==> src/rtl/msp430_pkg.sv <==
// msp430_pkg: shared constants for the MSP430x2xx double-operand controller.
//   - opcode constants for format I instructions (MOV..AND)
//   - source addressing-mode constants (As field)
//   - one-hot controller state encoding
//   - register index of the program counter
package msp430_pkg;

  localparam logic [3:0] OP_MOV  = 4'h4;
  localparam logic [3:0] OP_ADD  = 4'h5;
  localparam logic [3:0] OP_ADDC = 4'h6;
  localparam logic [3:0] OP_SUBC = 4'h7;
  localparam logic [3:0] OP_SUB  = 4'h8;
  localparam logic [3:0] OP_CMP  = 4'h9;
  localparam logic [3:0] OP_DADD = 4'hA;
  localparam logic [3:0] OP_BIT  = 4'hB;
  localparam logic [3:0] OP_BIC  = 4'hC;
  localparam logic [3:0] OP_BIS  = 4'hD;
  localparam logic [3:0] OP_XOR  = 4'hE;
  localparam logic [3:0] OP_AND  = 4'hF;

  localparam logic [1:0] AS_REG = 2'b00;
  localparam logic [1:0] AS_IMM = 2'b11;

  localparam logic [3:0] R_PC = 4'h0;

  typedef enum logic [4:0] {
    ST_FETCH  = 5'b00001,
    ST_DECODE = 5'b00010,
    ST_IMM    = 5'b00100,
    ST_EXEC   = 5'b01000,
    ST_WB     = 5'b10000
  } state_t;

endpackage

==> src/rtl/double_op_decode.sv <==
// double_op_decode: combinational classification of a format I instruction word.
// Ports:
//   i_instr        in  16  latched instruction register
//   o_is_illegal   out 1   encoding not supported by this controller
//   o_is_imm       out 1   source is @PC+ (immediate extension word follows)
//   o_writes_dst   out 1   result is written back (all but CMP and BIT)
//   o_writes_flags out 1   SR flags updated (all but MOV, BIC and BIS)
module double_op_decode
  import msp430_pkg::*;
(
  input  logic [15:0] i_instr,
  output logic        o_is_illegal,
  output logic        o_is_imm,
  output logic        o_writes_dst,
  output logic        o_writes_flags
);

  logic [3:0] w_opcode;
  logic [3:0] w_src;
  logic       w_ad;
  logic [1:0] w_as;
  logic       w_unused;

  assign w_opcode = i_instr[15:12];
  assign w_src    = i_instr[11:8];
  assign w_ad     = i_instr[7];
  assign w_as     = i_instr[5:4];
  // Byte flag and destination field do not affect classification.
  assign w_unused = ^{i_instr[6], i_instr[3:0]};

  // Encoding legality and immediate detection.
  always_comb begin
    o_is_illegal = 1'b0;
    o_is_imm     = 1'b0;
    if (w_opcode < OP_MOV) begin
      o_is_illegal = 1'b1;
    end else if (w_ad) begin
      o_is_illegal = 1'b1;
    end else begin
      case (w_as)
        AS_REG: begin
          o_is_illegal = 1'b0;
        end
        AS_IMM: begin
          // Only @R0+ (immediate) is supported among the autoincrement modes.
          if (w_src == R_PC) begin
            o_is_imm = 1'b1;
          end else begin
            o_is_illegal = 1'b1;
          end
        end
        default: begin
          o_is_illegal = 1'b1;
        end
      endcase
    end
  end

  // Write-back and flag-update classes per opcode.
  always_comb begin
    o_writes_dst   = 1'b1;
    o_writes_flags = 1'b1;
    case (w_opcode)
      OP_CMP, OP_BIT:         o_writes_dst   = 1'b0;
      OP_MOV, OP_BIC, OP_BIS: o_writes_flags = 1'b0;
      default: begin
        o_writes_dst   = 1'b1;
        o_writes_flags = 1'b1;
      end
    endcase
  end

endmodule

==> src/rtl/double_op_ctrl.sv <==
// double_op_ctrl: one-hot sequencer for MSP430 double-operand instructions.
// Ports:
//   Clk, Rst      clock and synchronous active-high reset
//   Load_en       run enable, sampled only in FETCH
//   Mem_data      program-memory word at the current PC
//   Instr         instruction register
//   Fsm           one-hot state (FETCH, DECODE, IMM, EXEC, WB)
//   PC_inc        PC increment strobe (FETCH with Load_en, IMM)
//   Imm_ld        latch Mem_data as immediate source (IMM)
//   Src_sel_imm   ALU A from immediate latch (EXEC/WB of immediate ops)
//   Src_reg       Instr[11:8]; Dst_reg Instr[3:0]; Alu_op Instr[15:12]; Byte_op Instr[6]
//   Flags_ld      SR update strobe (EXEC)
//   Wr_en         register write strobe (WB)
//   Illegal       one-cycle pulse in DECODE on unsupported encoding
//   Retired       wrapping count of completed instructions
module double_op_ctrl
  import msp430_pkg::*;
#(
  parameter int STATE_W = 5,
  parameter int CNT_W   = 16
) (
  input  logic               Clk,
  input  logic               Rst,
  input  logic               Load_en,
  input  logic [15:0]        Mem_data,
  output logic [15:0]        Instr,
  output logic [STATE_W-1:0] Fsm,
  output logic               PC_inc,
  output logic               Imm_ld,
  output logic               Src_sel_imm,
  output logic [3:0]         Src_reg,
  output logic [3:0]         Dst_reg,
  output logic [3:0]         Alu_op,
  output logic               Byte_op,
  output logic               Flags_ld,
  output logic               Wr_en,
  output logic               Illegal,
  output logic [CNT_W-1:0]   Retired
);

  state_t             r_state;
  state_t             w_next;
  logic [15:0]        r_instr;
  logic [CNT_W-1:0]   r_retired;
  logic               w_is_illegal;
  logic               w_is_imm;
  logic               w_writes_dst;
  logic               w_writes_flags;
  logic               w_retire;

  double_op_decode u_decode (
    .i_instr        (r_instr),
    .o_is_illegal   (w_is_illegal),
    .o_is_imm       (w_is_imm),
    .o_writes_dst   (w_writes_dst),
    .o_writes_flags (w_writes_flags)
  );

  // Next-state selection.
  always_comb begin
    w_next = r_state;
    case (r_state)
      ST_FETCH: begin
        if (Load_en) w_next = ST_DECODE;
        else         w_next = ST_FETCH;
      end
      ST_DECODE: begin
        if (w_is_illegal)  w_next = ST_FETCH;
        else if (w_is_imm) w_next = ST_IMM;
        else               w_next = ST_EXEC;
      end
      ST_IMM:  w_next = ST_EXEC;
      ST_EXEC: begin
        if (w_writes_dst) w_next = ST_WB;
        else              w_next = ST_FETCH;
      end
      ST_WB:   w_next = ST_FETCH;
      default: w_next = ST_FETCH;
    endcase
  end

  // An instruction completes leaving EXEC (no write-back) or leaving WB.
  assign w_retire = ((r_state == ST_EXEC) && !w_writes_dst) || (r_state == ST_WB);

  // State, instruction register and retirement counter.
  always_ff @(posedge Clk) begin
    if (Rst) begin
      r_state   <= ST_FETCH;
      r_instr   <= 16'h0000;
      r_retired <= '0;
    end else begin
      r_state <= w_next;
      if ((r_state == ST_FETCH) && Load_en) begin
        r_instr <= Mem_data;
      end
      if (w_retire) begin
        r_retired <= r_retired + CNT_W'(1);
      end
    end
  end

  // Strobes decode directly from the state register; PC_inc in FETCH also
  // needs Load_en so a stalled fetch never advances the PC.
  assign PC_inc      = ((r_state == ST_FETCH) && Load_en) || (r_state == ST_IMM);
  assign Imm_ld      = (r_state == ST_IMM);
  assign Src_sel_imm = w_is_imm && ((r_state == ST_EXEC) || (r_state == ST_WB));
  assign Flags_ld    = (r_state == ST_EXEC) && w_writes_flags;
  assign Wr_en       = (r_state == ST_WB);
  assign Illegal     = (r_state == ST_DECODE) && w_is_illegal;

  assign Instr   = r_instr;
  assign Fsm     = STATE_W'(r_state);
  assign Src_reg = r_instr[11:8];
  assign Dst_reg = r_instr[3:0];
  assign Alu_op  = r_instr[15:12];
  assign Byte_op = r_instr[6];
  assign Retired = r_retired;

endmodule

==> config.mk <==
export PLATFORM = asap7
export DESIGN_NAME = double_op_ctrl
export DESIGN_NICKNAME = d
export VERILOG_FILES = /design/src/rtl/msp430_pkg.sv /design/src/rtl/double_op_decode.sv /design/src/rtl/double_op_ctrl.sv
export SDC_FILE = /design/constraint.sdc
export NUM_CORES = 1
export LEC_CHECK = 0
export BUFFER_PORTS_ARGS = -buffer_cell BUFx3_ASAP7_75t_R
export CAP_MARGIN = 20
export CORE_MARGIN = 2
export CORE_UTILIZATION = 47
export CORNER = WC
export DETAILED_ROUTE_END_ITERATION = 12
export GPL_TIMING_DRIVEN = 0
export PLACE_DENSITY_LB_ADDON = 0.05
export SETUP_SLACK_MARGIN = 15.0
export SYNTH_ARGS = -nofsm -noshare
export SYNTH_HDL_FRONTEND = slang
export SYNTH_HIERARCHICAL = 1
export SYNTH_MINIMUM_KEEP_SIZE = 0
export SYNTH_SLANG_ARGS = --single-unit
==> constraint.sdc <==
# times in ps, capacitances in fF
create_clock -name Clk -period 410 [get_ports Clk]
set_clock_uncertainty 5 [all_clocks]
set_input_delay 61.5 -clock Clk [delete_from_list [all_inputs] [get_ports Clk]]
set_output_delay 61.5 -clock Clk [all_outputs]
set_load 2 [all_outputs]
# Word level (Yosys, flattened, before mapping)
# Index checks and enable logic that the tools add are counted.
word_totals:
  ff_bits: 37
  elab_cells: 42
  in_bits: 19
  out_inout_bits: 56
classes:
  reduce_logical: 12
  n_eq_ne: 11
  addsub: 1
  muxes: 14
  order_cmp: 1
ops:
  columns: ["operator", "n"]
  rows:
  - ["$pmux W5 S4", 1]
  - ["$add A16 B1 Y16 const B", 1]
  - ["$eq A4 B4 Y1 const B", 4]
  - ["$mux W1", 8]
  - ["$mux W4", 2]
  - ["$eq A5 B1 Y1 const B", 1]
  - ["$eq A5 B2 Y1 const B", 1]
  - ["$eq A5 B3 Y1 const B", 1]
  - ["$eq A5 B4 Y1 const B", 1]
  - ["$eq A5 B5 Y1 const B", 1]
  - ["$logic_and A1 B1 Y1", 5]
  - ["$mux W5", 1]
  - ["$eq A4 B3 Y1 const B", 1]
  - ["$logic_not A4 Y1", 1]
  - ["$lt A4 B3 Y1 const B", 1]
  - ["$logic_or A1 B1 Y1", 3]
  - ["$reduce_or A3 Y1", 1]
  - ["$eq A2 B2 Y1 const B", 1]
  - ["$logic_not A2 Y1", 1]
  - ["$mux W2", 1]
  - ["$pmux W1 S2", 1]
  - ["$reduce_or A2 Y1", 1]

# Logic depth before layout (Yosys ltp)
# Gate-level depths: netlist of the first run.
depth:
  ltp_word: 8
  ltp_mapped: 9
  mapped_depth_nobuf: 8

# Cells and area by module
# Netlist of the first run, hierarchy kept.
modules_own_cells:
  columns: ["mod", "area_per_inst_um2", "seq_area_each_um2", "cells_per_inst", "n_inst"]
  rows:
  - ["double_op_ctrl", 27.892, 10.789, 238, 1]
  - ["double_op_decode", 1.021, 0.000, 13, 1]

# Worst setup path after synthesis of the first run
# Ideal clock, no wire load.
synth_path:
  path_kind: "register to register"
  from: "register r_instr[15], in the netlist Instr[15]"
  to: "register r_retired[8], in the netlist Retired[8]"
  setup_ps: 27.6
  path_buffers: 0
  path_slack_ps: -42.7
  required_time_ps: 377.4
  synth_period_minus_slack_ps: 452.7
  arrival_ps: 420.1
  stages_incl_launch_ff: 8
  cell_sequence: "DFFHQNx1 INVx1 INVx1 OR3x1 OR3x1 AOI211x1 XNOR2x2 AND2x4"
synth_between:
  elab_chain_len: 4
  elab_cells_between_ends: 5
  classes_between: "2 x eq/ne; 3 x reduce/logical"
synth_rtl:
  columns: ["item", "line_no", "rtl"]
  rows:
  - ["start, declared", "double_op_ctrl.sv:43", "logic [15:0] r_instr;"]
  - ["start signal, assigned", "double_op_ctrl.sv:94", "r_instr <= Mem_data;"]
  - ["$eq A4 B4 Y1", "double_op_decode.sv:63", "case (w_opcode)"]
  - ["$reduce_or A2 Y1 (*)", "double_op_decode.sv:63", null]
  - ["$logic_and A1 B1 Y1 (*)", "double_op_ctrl.sv:83", "assign w_retire = ((r_state == ST_EXEC) && !w_writes_dst) || (r_state == ST_WB);"]
  - ["$logic_or A1 B1 Y1 (*)", "double_op_ctrl.sv:83", null]
  - ["end signal, assigned", "double_op_ctrl.sv:97", "r_retired <= r_retired + CNT_W'(1);"]
  - ["end, declared", "double_op_ctrl.sv:44", "logic [CNT_W-1:0] r_retired;"]
# Every way passes the cells marked *; elsewhere a longest branch is shown, timed or not.
# A chain may end at the register's enable or synchronous reset.

# Worst setup path in the final report of the first run
layout_path:
  from: "register r_state[3], in the netlist Fsm[3]"
  to: "output port PC_inc"
layout_between:
  elab_chain_len: 3
  elab_cells_between_ends: 4
  classes_between: "2 x eq/ne; 2 x reduce/logical"
layout_rtl:
  columns: ["item", "line_no", "rtl"]
  rows:
  - ["start, declared", "double_op_ctrl.sv:41", "state_t r_state;"]
  - ["start signal, assigned", "double_op_ctrl.sv:92", "r_state <= w_next;"]
  - ["$eq A5 B1 Y1", "double_op_ctrl.sv:104", "assign PC_inc = ((r_state == ST_FETCH) && Load_en) || (r_state == ST_IMM);"]
  - ["$logic_and A1 B1 Y1", "double_op_ctrl.sv:104", null]
  - ["$logic_or A1 B1 Y1 (*)", "double_op_ctrl.sv:104", null]
  - ["end, declared", "double_op_ctrl.sv:28", "output logic PC_inc,"]
# Marks and branches as above.

==> results of run 1 <==
worst min-delay path: stages:
cell,delay [ps]
BUFx2,19
BUFx2,41
AOI21x1,18
what timing repair did:
action                                 4_1_cts  5_1_grt
endpoints found under the hold margin        0        1
resized for setup                           20        2
pin swaps                                   20        6
hold buffers                                 0        1
gates cloned                                 1        0
setup buffers                               25        7
setup endpoints to repair                   30       31
layout make-up:
| class | instances | area share (%) |
|---|---|---|
| Timing Repair Buffer | 107 | 22.6 |
| Clock buffer | 7 | 1.36 |
| Tap cell | 56 | 4.00 |
| Sequential cell | 37 | 26.5 |
| Clock inverter | 1 | 0.179 |
| Buffer | 38 | 7.19 |
| Inverter | 47 | 5.51 |
| Multi-Input combinational cell | 128 | 32.7 |
kinds of logic (layout without fill, tap and decap cells):
| family | after synthesis | count (layout) | synth area share, % |
|---|---|---|---|
| compound gates | 60 | 60 | 22.3 |
| xor+xnor | 4 | 4 | 2.22 |
| buf+inv | 86 | 200 | 17.1 |
| flops | 37 | 37 | 37.3 |
| simple gates | 64 | 64 | 21.0 |
registers in the layout (all words and copies together) (netlist names):
register	cells
Retired	16
Fsm	5
Instr	16
power groups by stage:
| stage | Clock, mW | Combinational [mW] | Sequential (mW) |
|---|---|---|---|
| global route | 0.0479 | 0.0661 | 0.0920 |
| global placement | 0 | 0.0566 | 0.0951 |
| floorplan | 0 | 0.0382 | 0.0950 |
| CTS | 0.0452 | 0.0618 | 0.0917 |
| detailed placement | 0 | 0.0569 | 0.0951 |
| finish | 0.0443 | 0.0627 | 0.0917 |
stage by stage:
stage | util, % | setup WS, ps | cell area [sq um] | total power [mW] | std cells
floorplan | - | -24.8 | 29.0 | 0.133 | 251
global placement | 62.9 | -50.9 | 37.0 | 0.152 | 380
detailed placement | 62.9 | -49.4 | 37.0 | 0.152 | 380
CTS | 68.3 | -53.4 | 40.1 | 0.199 | 413
global route | 69.4 | -64.7 | 40.8 | 0.206 | 421
finish | 69.4 | -43.9 | 40.8 | 0.199 | 421
Yosys cell counts, types with 2 or more instances:
library cell,instances
OAI21x1,3
AND5x1,2
XNOR2x2,4
INVx1,45
OR4x1,3
DFFHQNx1,37
AOI211x1,2
AO21x1,25
AND2x2,6
AOI21x1,4
AND2x4,2
OR2x4,2
AND3x1,12
OR2x2,2
OR3x1,14
AND4x1,4
INVx2,2
OA211x2,19
OA21x2,4
BUFx2,38
OR4x2,2
NAND2x1,6
NOR2x1,6
routing by layer:
layer / vias to the layer above / global-route usage [%] / wire (um)
M1: 1032 / - / -
M2: 1284 / 12.0 / 251
M3: 142 / 12.3 / 328
M4: 41 / 4.36 / 95
M5: 0 / 2.29 / 42
M6: 0 / 0 / 0
M7: - / 0 / 0
worst min-delay path by stage:
stage,start,endpoint,slack [ps],depth (start not counted)
2_1_floorplan,Retired[7],Retired[7],78,1
3_3_place_gp,Retired[7],Retired[7],82,1
3_5_place_dp,Retired[7],Retired[7],83,1
4_1_cts,Rst,Retired[12],1,2
5_1_grt,Rst,Retired[12],22,3
6_report,Rst,Retired[12],26,3
placed cells by master (no fill, tap or decap), types with 2 or more instances in the layout:
master and n:
AND3x1 11, NAND2x1 5, INVx3 2, AOI21x1 4, AOI211x1 2, AND2x4 3
OR2x2 2, BUFx4f 2, INVx2 11, BUFx6f 6, OA211x2 19, AND4x1 4
OA21x2 4, AND3x2 2, AO21x2 2, BUFx3 75, AO21x1 24, AND2x2 5
DFFHQNx1 37, BUFx2 69, AND5x1 2, OR2x4 2, OR4x1 3, INVx1 35
OAI21x1 3, OR4x2 2, NOR2x1 6, OR3x1 13, XNOR2x2 4
==> impl_metrics.json, run 1 <==
{
  "die_h_um": 11.8,
  "drc": 0,
  "post-route-period-util_pct": 111,
  "violations": "setup timing",
  "reg2reg_to": "Retired[9]",
  "io_buffers": 73,
  "path_cells": "BUFx3, INVx3, OR3x1, OR3x1, INVx1, AO21x1, BUFx3",
  "drt_iter0_markers": 58,
  "setup_viol": 11,
  "switching_share_pct": 28.8,
  "grt_overflow": 0,
  "cp.required_ps": 344,
  "via_per_inst": 5.94,
  "crit_arrival_ps": 387,
  "ff_latch_area_sq_um": 10.8,
  "grt_start_max_net_pins": 12,
  "grt_use_total_pct": 6.31,
  "min_path_type": "input port to register",
  "period_minus_slack_ps": 454,
  "cts_root_buf": "BUFx2",
  "grt_setup_unrepaired": "yes",
  "routabilityCongestion": 0.544,
  "hold_slack_ps": 25.9,
  "tightest_slew_ps": 64.9,
  "ir_drop_mv": 1.55,
  "ys.flop_type": "DFFHQNx1",
  "tns_ps": -179,
  "hold_viol_final": 0,
  "final_antenna_net_count": 0,
  "dp_hpwl_um": 548,
  "drive_gt1_share_pct": 58.6,
  "cp_num_cells": 7,
  "core_sq_um": 58.8,
  "power_frac_seq_pct": 46.2,
  "dieArea_sq_um": 140,
  "path_buf_inv": 4,
  "synth_cell_types": 30,
  "cpPeakStageDelay_ps": 84,
  "p_int_uw": 141,
  "reg2regPathDepth": 8,
  "chipWidth_um": 11.8,
  "relSlewSlack_pct": 79.7,
  "grt_pass1_wl_um": 1130,
  "syn_to_final_growth_pct": 41.0,
  "status": "finished with violations",
  "layout_setup_ws_ps": -43.9,
  "clk_latency_ps": 80,
  "clock-sinks": 37,
  "crit_path_end": "PC_inc",
  "crit_family": "simple AND/OR/NAND/NOR gates",
  "avgSynthCellArea_sq_um": 0.115,
  "slew_viol_final": 0,
  "num-nets-final": 383,
  "drt-total-wl_um": 718,
  "synth_nets": 270,
  "multi_input_area_sq_um": 13.3,
  "grt_pass1_vias": 2336,
  "startpoint_type": "register",
  "crit_path_top_delay_cell": "DFFHQNx1",
  "comb_power_share_pct": 31.6,
  "cts_buffers": 5,
  "end_kind": "output pin",
  "fmax_mhz": 2200,
  "ys_top_cells_by_area": "DFFHQNx1 (37%), BUFx2 (9.6%), OA211x2 (7.7%)",
  "clk_pin_slew_ps": 56,
  "synth_cells": 251,
  "rr_startpoint": "Instr[15]",
  "wl_per_cell_um": 1.71,
  "yosysTopAreaCellShare_pct": 37.3,
  "rows": 28,
  "syn-cell-area_sq_um": 28.9,
  "leakage_nw": 643,
  "worst-r2r-setup-slack_ps": -5,
  "cts_tree": "done",
  "htreeDepth": 2,
  "clk_path_buf_depth": 2,
  "yosysWarnings": 33,
  "worstSetupPathType": "register to output pin",
  "drv_cap": 0,
  "diodes": 0,
  "initial_core_util_pct": 49.2,
  "startpoint": "Fsm[3]",
  "p_sw_uw": 57.2,
  "fillCellCount": 369,
  "p_clk_share_pct": 22.3,
  "yosys.area.top_type": "DFFHQNx1",
  "dr.pass1.iters": 3,
  "io_pins": 75,
  "yosysSeqAreaShare_pct": 37.3,
  "power_density_nw_per_um2": 4870,
  "via_count": 2499,
  "path_max_fanout": 4,
  "async_flop_share_pct": 0,
  "ys_seq_elements": 37
}
(Power assumes the default switching activity.)
==> run 2: changes to the inputs <==
--- a/config.mk
+++ b/config.mk
@@ -8,11 +8,13 @@
 export BUFFER_PORTS_ARGS = -buffer_cell BUFx3_ASAP7_75t_R
 export CAP_MARGIN = 20
 export CORE_MARGIN = 2
-export CORE_UTILIZATION = 47
+export CORE_UTILIZATION = 56
 export CORNER = WC
 export DETAILED_ROUTE_END_ITERATION = 12
 export GPL_TIMING_DRIVEN = 0
+export MAX_ROUTING_LAYER = M5
 export PLACE_DENSITY_LB_ADDON = 0.05
+export REMOVE_ABC_BUFFERS = 1
 export SETUP_SLACK_MARGIN = 15.0
 export SYNTH_ARGS = -nofsm -noshare
 export SYNTH_HDL_FRONTEND = slang
==> constraint.sdc (replaced) <==
# times in ps, capacitances in fF
create_clock -name Clk -period 550 [get_ports Clk]
set_clock_uncertainty 5 [all_clocks]
set_input_delay 82.5 -clock Clk [delete_from_list [all_inputs] [get_ports Clk]]
set_output_delay 82.5 -clock Clk [all_outputs]
set_load 2 [all_outputs]
==> run 2 against run 1 <==
The flow now finishes without violations. Register-to-register slack improved by 80 ps. Highest routed layer unchanged. Critical path type unchanged. Setup slack improved by 84 ps. Critical path depth decreased by 1. Via count decreased by 11%. Critical endpoint unchanged.
==> impl_metrics.json, run 2 (synthesized netlist as in run 1, its figures left out) <==
{
  "cpPeakStageDelay_ps": 111,
  "grt_start_max_net_pins": 33,
  "wl_per_cell_um": 1.78,
  "io_buffers": 74,
  "core_sq_um": 50.0,
  "min_path_type": "input port to register",
  "via_count": 2223,
  "power_density_nw_per_um2": 4120,
  "cts_resized": 0,
  "reg2regPathDepth": 7,
  "m4WireLength_um": 69,
  "cts_setup_buffers": 0,
  "final_antenna_net_count": 0,
  "clk_latency_ps": 79,
  "dieArea_sq_um": 125,
  "die_h_um": 11.2,
  "cts_hold_buf": 0,
  "worstSetupPathType": "register to output pin",
  "whs_endpoint": "Retired[12]",
  "diodes": 0,
  "status": "complete, no violations",
  "setup_viol": 0,
  "layout_setup_ws_ps": 40.0,
  "cts_buffers": 5,
  "grt_pass1_vias": 2092,
  "crit_path_top_delay_cell": "DFFHQNx1",
  "cts_tree": "done",
  "path_max_fanout": 6,
  "clock-sinks": 37,
  "ir_drop_mv": 0.987,
  "cts_root_buf": "BUFx2",
  "cp.required_ps": 463,
  "grt_overflow": 0,
  "drv_cap": 0,
  "clk_pin_slew_ps": 56,
  "fillCellCount": 299,
  "hold_slack_ps": 13.3,
  "fmax_mhz": 1960,
  "wl_m2_um": 219,
  "routabilityCongestion": 0.572,
  "crit_arrival_ps": 422,
  "tightest_slew_ps": 177,
  "end_kind": "output pin",
  "rr_startpoint": "Instr[15]",
  "post-route-period-util_pct": 92.7,
  "grt_use_total_pct": 8.01,
  "drive_gt1_share_pct": 44.6,
  "via_per_inst": 6.35,
  "slew_viol_final": 0,
  "hold_viol_final": 0,
  "grt_pass1_wl_um": 974,
  "relSlewSlack_pct": 44.7,
  "clk_path_buf_depth": 2,
  "rows": 26,
  "reg2reg_to": "Retired[8]",
  "dp_slack_ps": 78.2,
  "grt_setup_unrepaired": "no",
  "layout_commonest_cell": "BUFx3",
  "initial_core_util_pct": 57.8,
  "drt_iter0_markers": 56,
  "wl_m3_um": 293,
  "drc": 0,
  "period_minus_slack_ps": 510,
  "leakage_nw": 519,
  "io_pins": 75,
  "utilization_pct": 70.6,
  "path_cells": "INVx1, OR3x1, OR3x1, INVx1, AO21x1, BUFx3",
  "holdPathStages": 2,
  "worst-r2r-setup-slack_ps": 75,
  "most-common-layout-cells": "BUFx3 (74), INVx1 (45), DFFHQNx1 (37)",
  "dr.pass1.iters": 2,
  "tns_ps": 0,
  "htreeDepth": 2,
  "startpoint_type": "register",
  "syn_to_final_growth_pct": 22.2,
  "worstHoldStart": "Rst",
  "num-nets-final": 316,
  "drt-total-wl_um": 624,
  "dp_hpwl_um": 489,
  "chipWidth_um": 11.2
}
[run 2: cell count changes in the layout (fill, tap and decap cells not counted), moves of 2 or more]
cell    before  now
INVx3        2    0
BUFx2       69    8
BUFx4f       2    0
BUFx6f       6    2
BUFx10       0    2
INVx2       11    2
INVx1       35   45
[run 2: worst max-delay path by stage]
| stage | startpoint | end | slack (ps) |
|---|---|---|---|
| after floorplan | Instr[15] | Retired[8] | 81 |
| after global placement | Instr[15] | Retired[8] | 79 |
| after detailed placement | Instr[15] | Retired[8] | 78 |
| after CTS | Fsm[3] | PC_inc | 22 |
| after global routing | Fsm[4] | PC_inc | 23 |
| final | Fsm[3] | PC_inc | 40 |
[run 2: worst max-delay path: cells and delay by family (launching register included)]
family | cells | cell delay, ps
DFF | 1 | 111
AOI/OAI and AO/OA | 1 | 28
and+or+nand+nor | 2 | 111
buffers and inverters | 3 | 92
[run 2: area by class of cell]
type / instances / area (sq um) / share of cell area, %
clock buffer: 8 / 0.846 / 2.39
multi-input combinational: 128 / 13.2 / 37.3
sequential: 37 / 10.8 / 30.5
inverter: 47 / 2.08 / 5.90
timing repair buffer: 78 / 6.91 / 19.6
tap: 52 / 1.52 / 4.29
[run 2: where the power goes]
group	internal, mW	switching (mW)
logic	0.0184	0.0173
clock network	0.0206	0.0207
registers	0.0670	0.00110
total	0.106	0.0392
[run 2: metal layers]
metal / GRT usage [%] / part of all wire, % / vias to the layer above
M7: - / 0 / -
M6: - / 0 / 0
M5: 2.49 / 6.7 / 0
M4: 4.26 / 11 / 50
M3: 12.0 / 47 / 138
M2: 11.5 / 35 / 1137
M1: - / - / 898
[run 2: through the flow]
step	total power [mW]	cells	cell area, sq um
after global placement	0.107	338	34.0
after floorplan	0.0925	212	26.1
after CTS	0.146	346	34.9
after detailed placement	0.107	338	34.0
after global routing	0.150	350	35.3
final	0.146	350	35.3
==> run 3: changes to the inputs <==
--- a/config.mk
+++ b/config.mk
@@ -8,12 +8,13 @@
 export BUFFER_PORTS_ARGS = -buffer_cell BUFx3_ASAP7_75t_R
 export CAP_MARGIN = 20
 export CORE_MARGIN = 2
-export CORE_UTILIZATION = 56
+export CORE_UTILIZATION = 57
 export CORNER = WC
+export CTS_BUF_LIST = BUFx4_ASAP7_75t_R
 export DETAILED_ROUTE_END_ITERATION = 12
 export GPL_TIMING_DRIVEN = 0
 export MAX_ROUTING_LAYER = M5
-export PLACE_DENSITY_LB_ADDON = 0.05
+export PLACE_DENSITY_LB_ADDON = 0.15
 export REMOVE_ABC_BUFFERS = 1
 export SETUP_SLACK_MARGIN = 15.0
 export SYNTH_ARGS = -nofsm -noshare
==> run 3 against run 2 <==
Via count shrank 2.7%. Critical path depth is the same. Setup slack gained 5.9 ps. Largest power group unchanged. First-iteration DRC count grew 1.8%. Die area shrank 1.1%. Worst hold slack gained 7.8 ps. Combinational power is essentially flat. Wire length shrank 1.1%. Sequential power is essentially flat.
==> impl_metrics.json, run 3 (synthesized netlist as in run 1, its figures left out) <==
{
  "slew_viol_final": 0,
  "startpoint_type": "register",
  "dp_hpwl_um": 488,
  "dp_slack_ps": 76.5,
  "fin_cells": 348,
  "routabilityCongestion": 0.585,
  "wl_m2_um": 206,
  "crit_arrival_ps": 417,
  "worstSetupPathType": "register to output pin",
  "post-route-period-util_pct": 91.7,
  "io_pins": 75,
  "most-common-layout-cells": "BUFx3 (74), INVx1 (45), DFFHQNx1 (37)",
  "end_kind": "output pin",
  "grt_overflow": 0,
  "cp.required_ps": 463,
  "via_count": 2162,
  "drc": 0,
  "fmax_mhz": 1980,
  "drive_gt1_share_pct": 44.6,
  "cts_tree": "done",
  "layout_setup_ws_ps": 45.9,
  "cts_hold_buf": 0,
  "power_density_nw_per_um2": 4100,
  "tns_ps": 0,
  "hold_viol_final": 0,
  "period_minus_slack_ps": 504,
  "comb_power_share_pct": 25.1,
  "rows": 25,
  "drt_iter0_markers": 57,
  "initial_core_util_pct": 61.0,
  "clk_path_buf_depth": 2,
  "cts_buffers": 5,
  "ir_drop_mv": 1.18,
  "drv_cap": 0,
  "grt_pass1_vias": 2052,
  "p_clk_share_pct": 27.5,
  "dieArea_sq_um": 124,
  "grt_start_max_net_pins": 33,
  "layout_commonest_cell": "BUFx3",
  "htreeDepth": 2,
  "switching_share_pct": 26.3,
  "min_path_type": "input port to register",
  "drt-total-wl_um": 617,
  "m4WireLength_um": 85,
  "diodes": 0,
  "path_max_fanout": 7,
  "relSlewSlack_pct": 43.7,
  "power_frac_seq_pct": 47.4,
  "clock-sinks": 37,
  "wl_per_cell_um": 1.77,
  "wl_m3_um": 285,
  "via_per_inst": 6.21,
  "clk_pin_slew_ps": 32,
  "clk_latency_ps": 79,
  "dr.pass1.iters": 3,
  "grt_pass1_wl_um": 988,
  "setup_viol": 0,
  "final_antenna_net_count": 0,
  "status": "complete, no violations",
  "io_buffers": 74,
  "core_sq_um": 47.4,
  "chipWidth_um": 11.1,
  "grt_use_total_pct": 8.05,
  "tightest_slew_ps": 180,
  "syn_to_final_growth_pct": 21.9,
  "die_h_um": 11.1,
  "num-nets-final": 316,
  "leakage_nw": 518,
  "dp_cells": 336,
  "cts_root_buf": "BUFx4",
  "grt_setup_unrepaired": "no",
  "p_sw_uw": 38.0,
  "p_int_uw": 106
}
## run 3: cell types whose count changed in the layout (fill, tap and decap cells not counted)
cell	before	now
BUFx4	0	8
BUFx10	2	0
BUFx2	8	2
## run 3: repair_timing
| action | in CTS | in global routing |
|---|---|---|
| endpoints found under the setup margin | 0 | 1 |
| setup buffers | 0 | 2 |
| resized for setup | 0 | 0 |
## run 3: path summary, 6_finish.rpt
path | startpoint | to | slack (ps) | cells after the start
min reg2reg | Retired[7] | Retired[7] | 84 | 1
max reg2reg | Instr[15] | Retired[8] | 74 | 7
max | Fsm[4] | PC_inc | 46 | 6
min | Rst | Retired[12] | 21 | 2
## run 3: area by class of cell
cell class,count,area (sq um)
repair buffers,78,6.91
multi-input cells,128,13.2
flip-flops and latches,37,10.8
well taps,50,1.46
inverters,47,2.08
clock buffers,8,0.816
fillers,276,12.1
## run 3: per-layer routing
| metal | part of all wire, % | track usage [%] |
|---|---|---|
| M2 | 33 | 10.8 |
| M4 | 14 | 5.12 |
| M7 | 0 | - |
| M3 | 46 | 11.9 |
| M6 | 0 | - |
| M5 | 6.3 | 2.63 |
## run 3: metrics by stage
stage               hold slack [ps]  instance area (sq um)  power [mW]  util [%]
floorplan                      68.8                   26.1      0.0925         -
global placement               82.2                   34.0       0.107      71.7
CTS                            20.2                   34.8       0.145      73.4
finish                         21.1                   35.2       0.145      74.4
detailed placement             83.5                   34.0       0.107      71.7
global route                   19.4                   35.2       0.149      74.4
## run 3: critical path: stages (launching register included)
cell and delay (ps):
DFFHQNx1 107, INVx2 38, OR3x1 54, OR3x1 58
INVx1 24, AO21x1 27, BUFx3 29
## run 3: power by group through the flow
stage	Sequential, mW	Clock, mW	Combinational, mW
final	0.0685	0.0397	0.0363
after global routing	0.0686	0.0421	0.0382
after CTS	0.0685	0.0401	0.0363
after detailed placement	0.0709	0	0.0361
after global placement	0.0708	0	0.0358
after floorplan	0.0708	0	0.0217
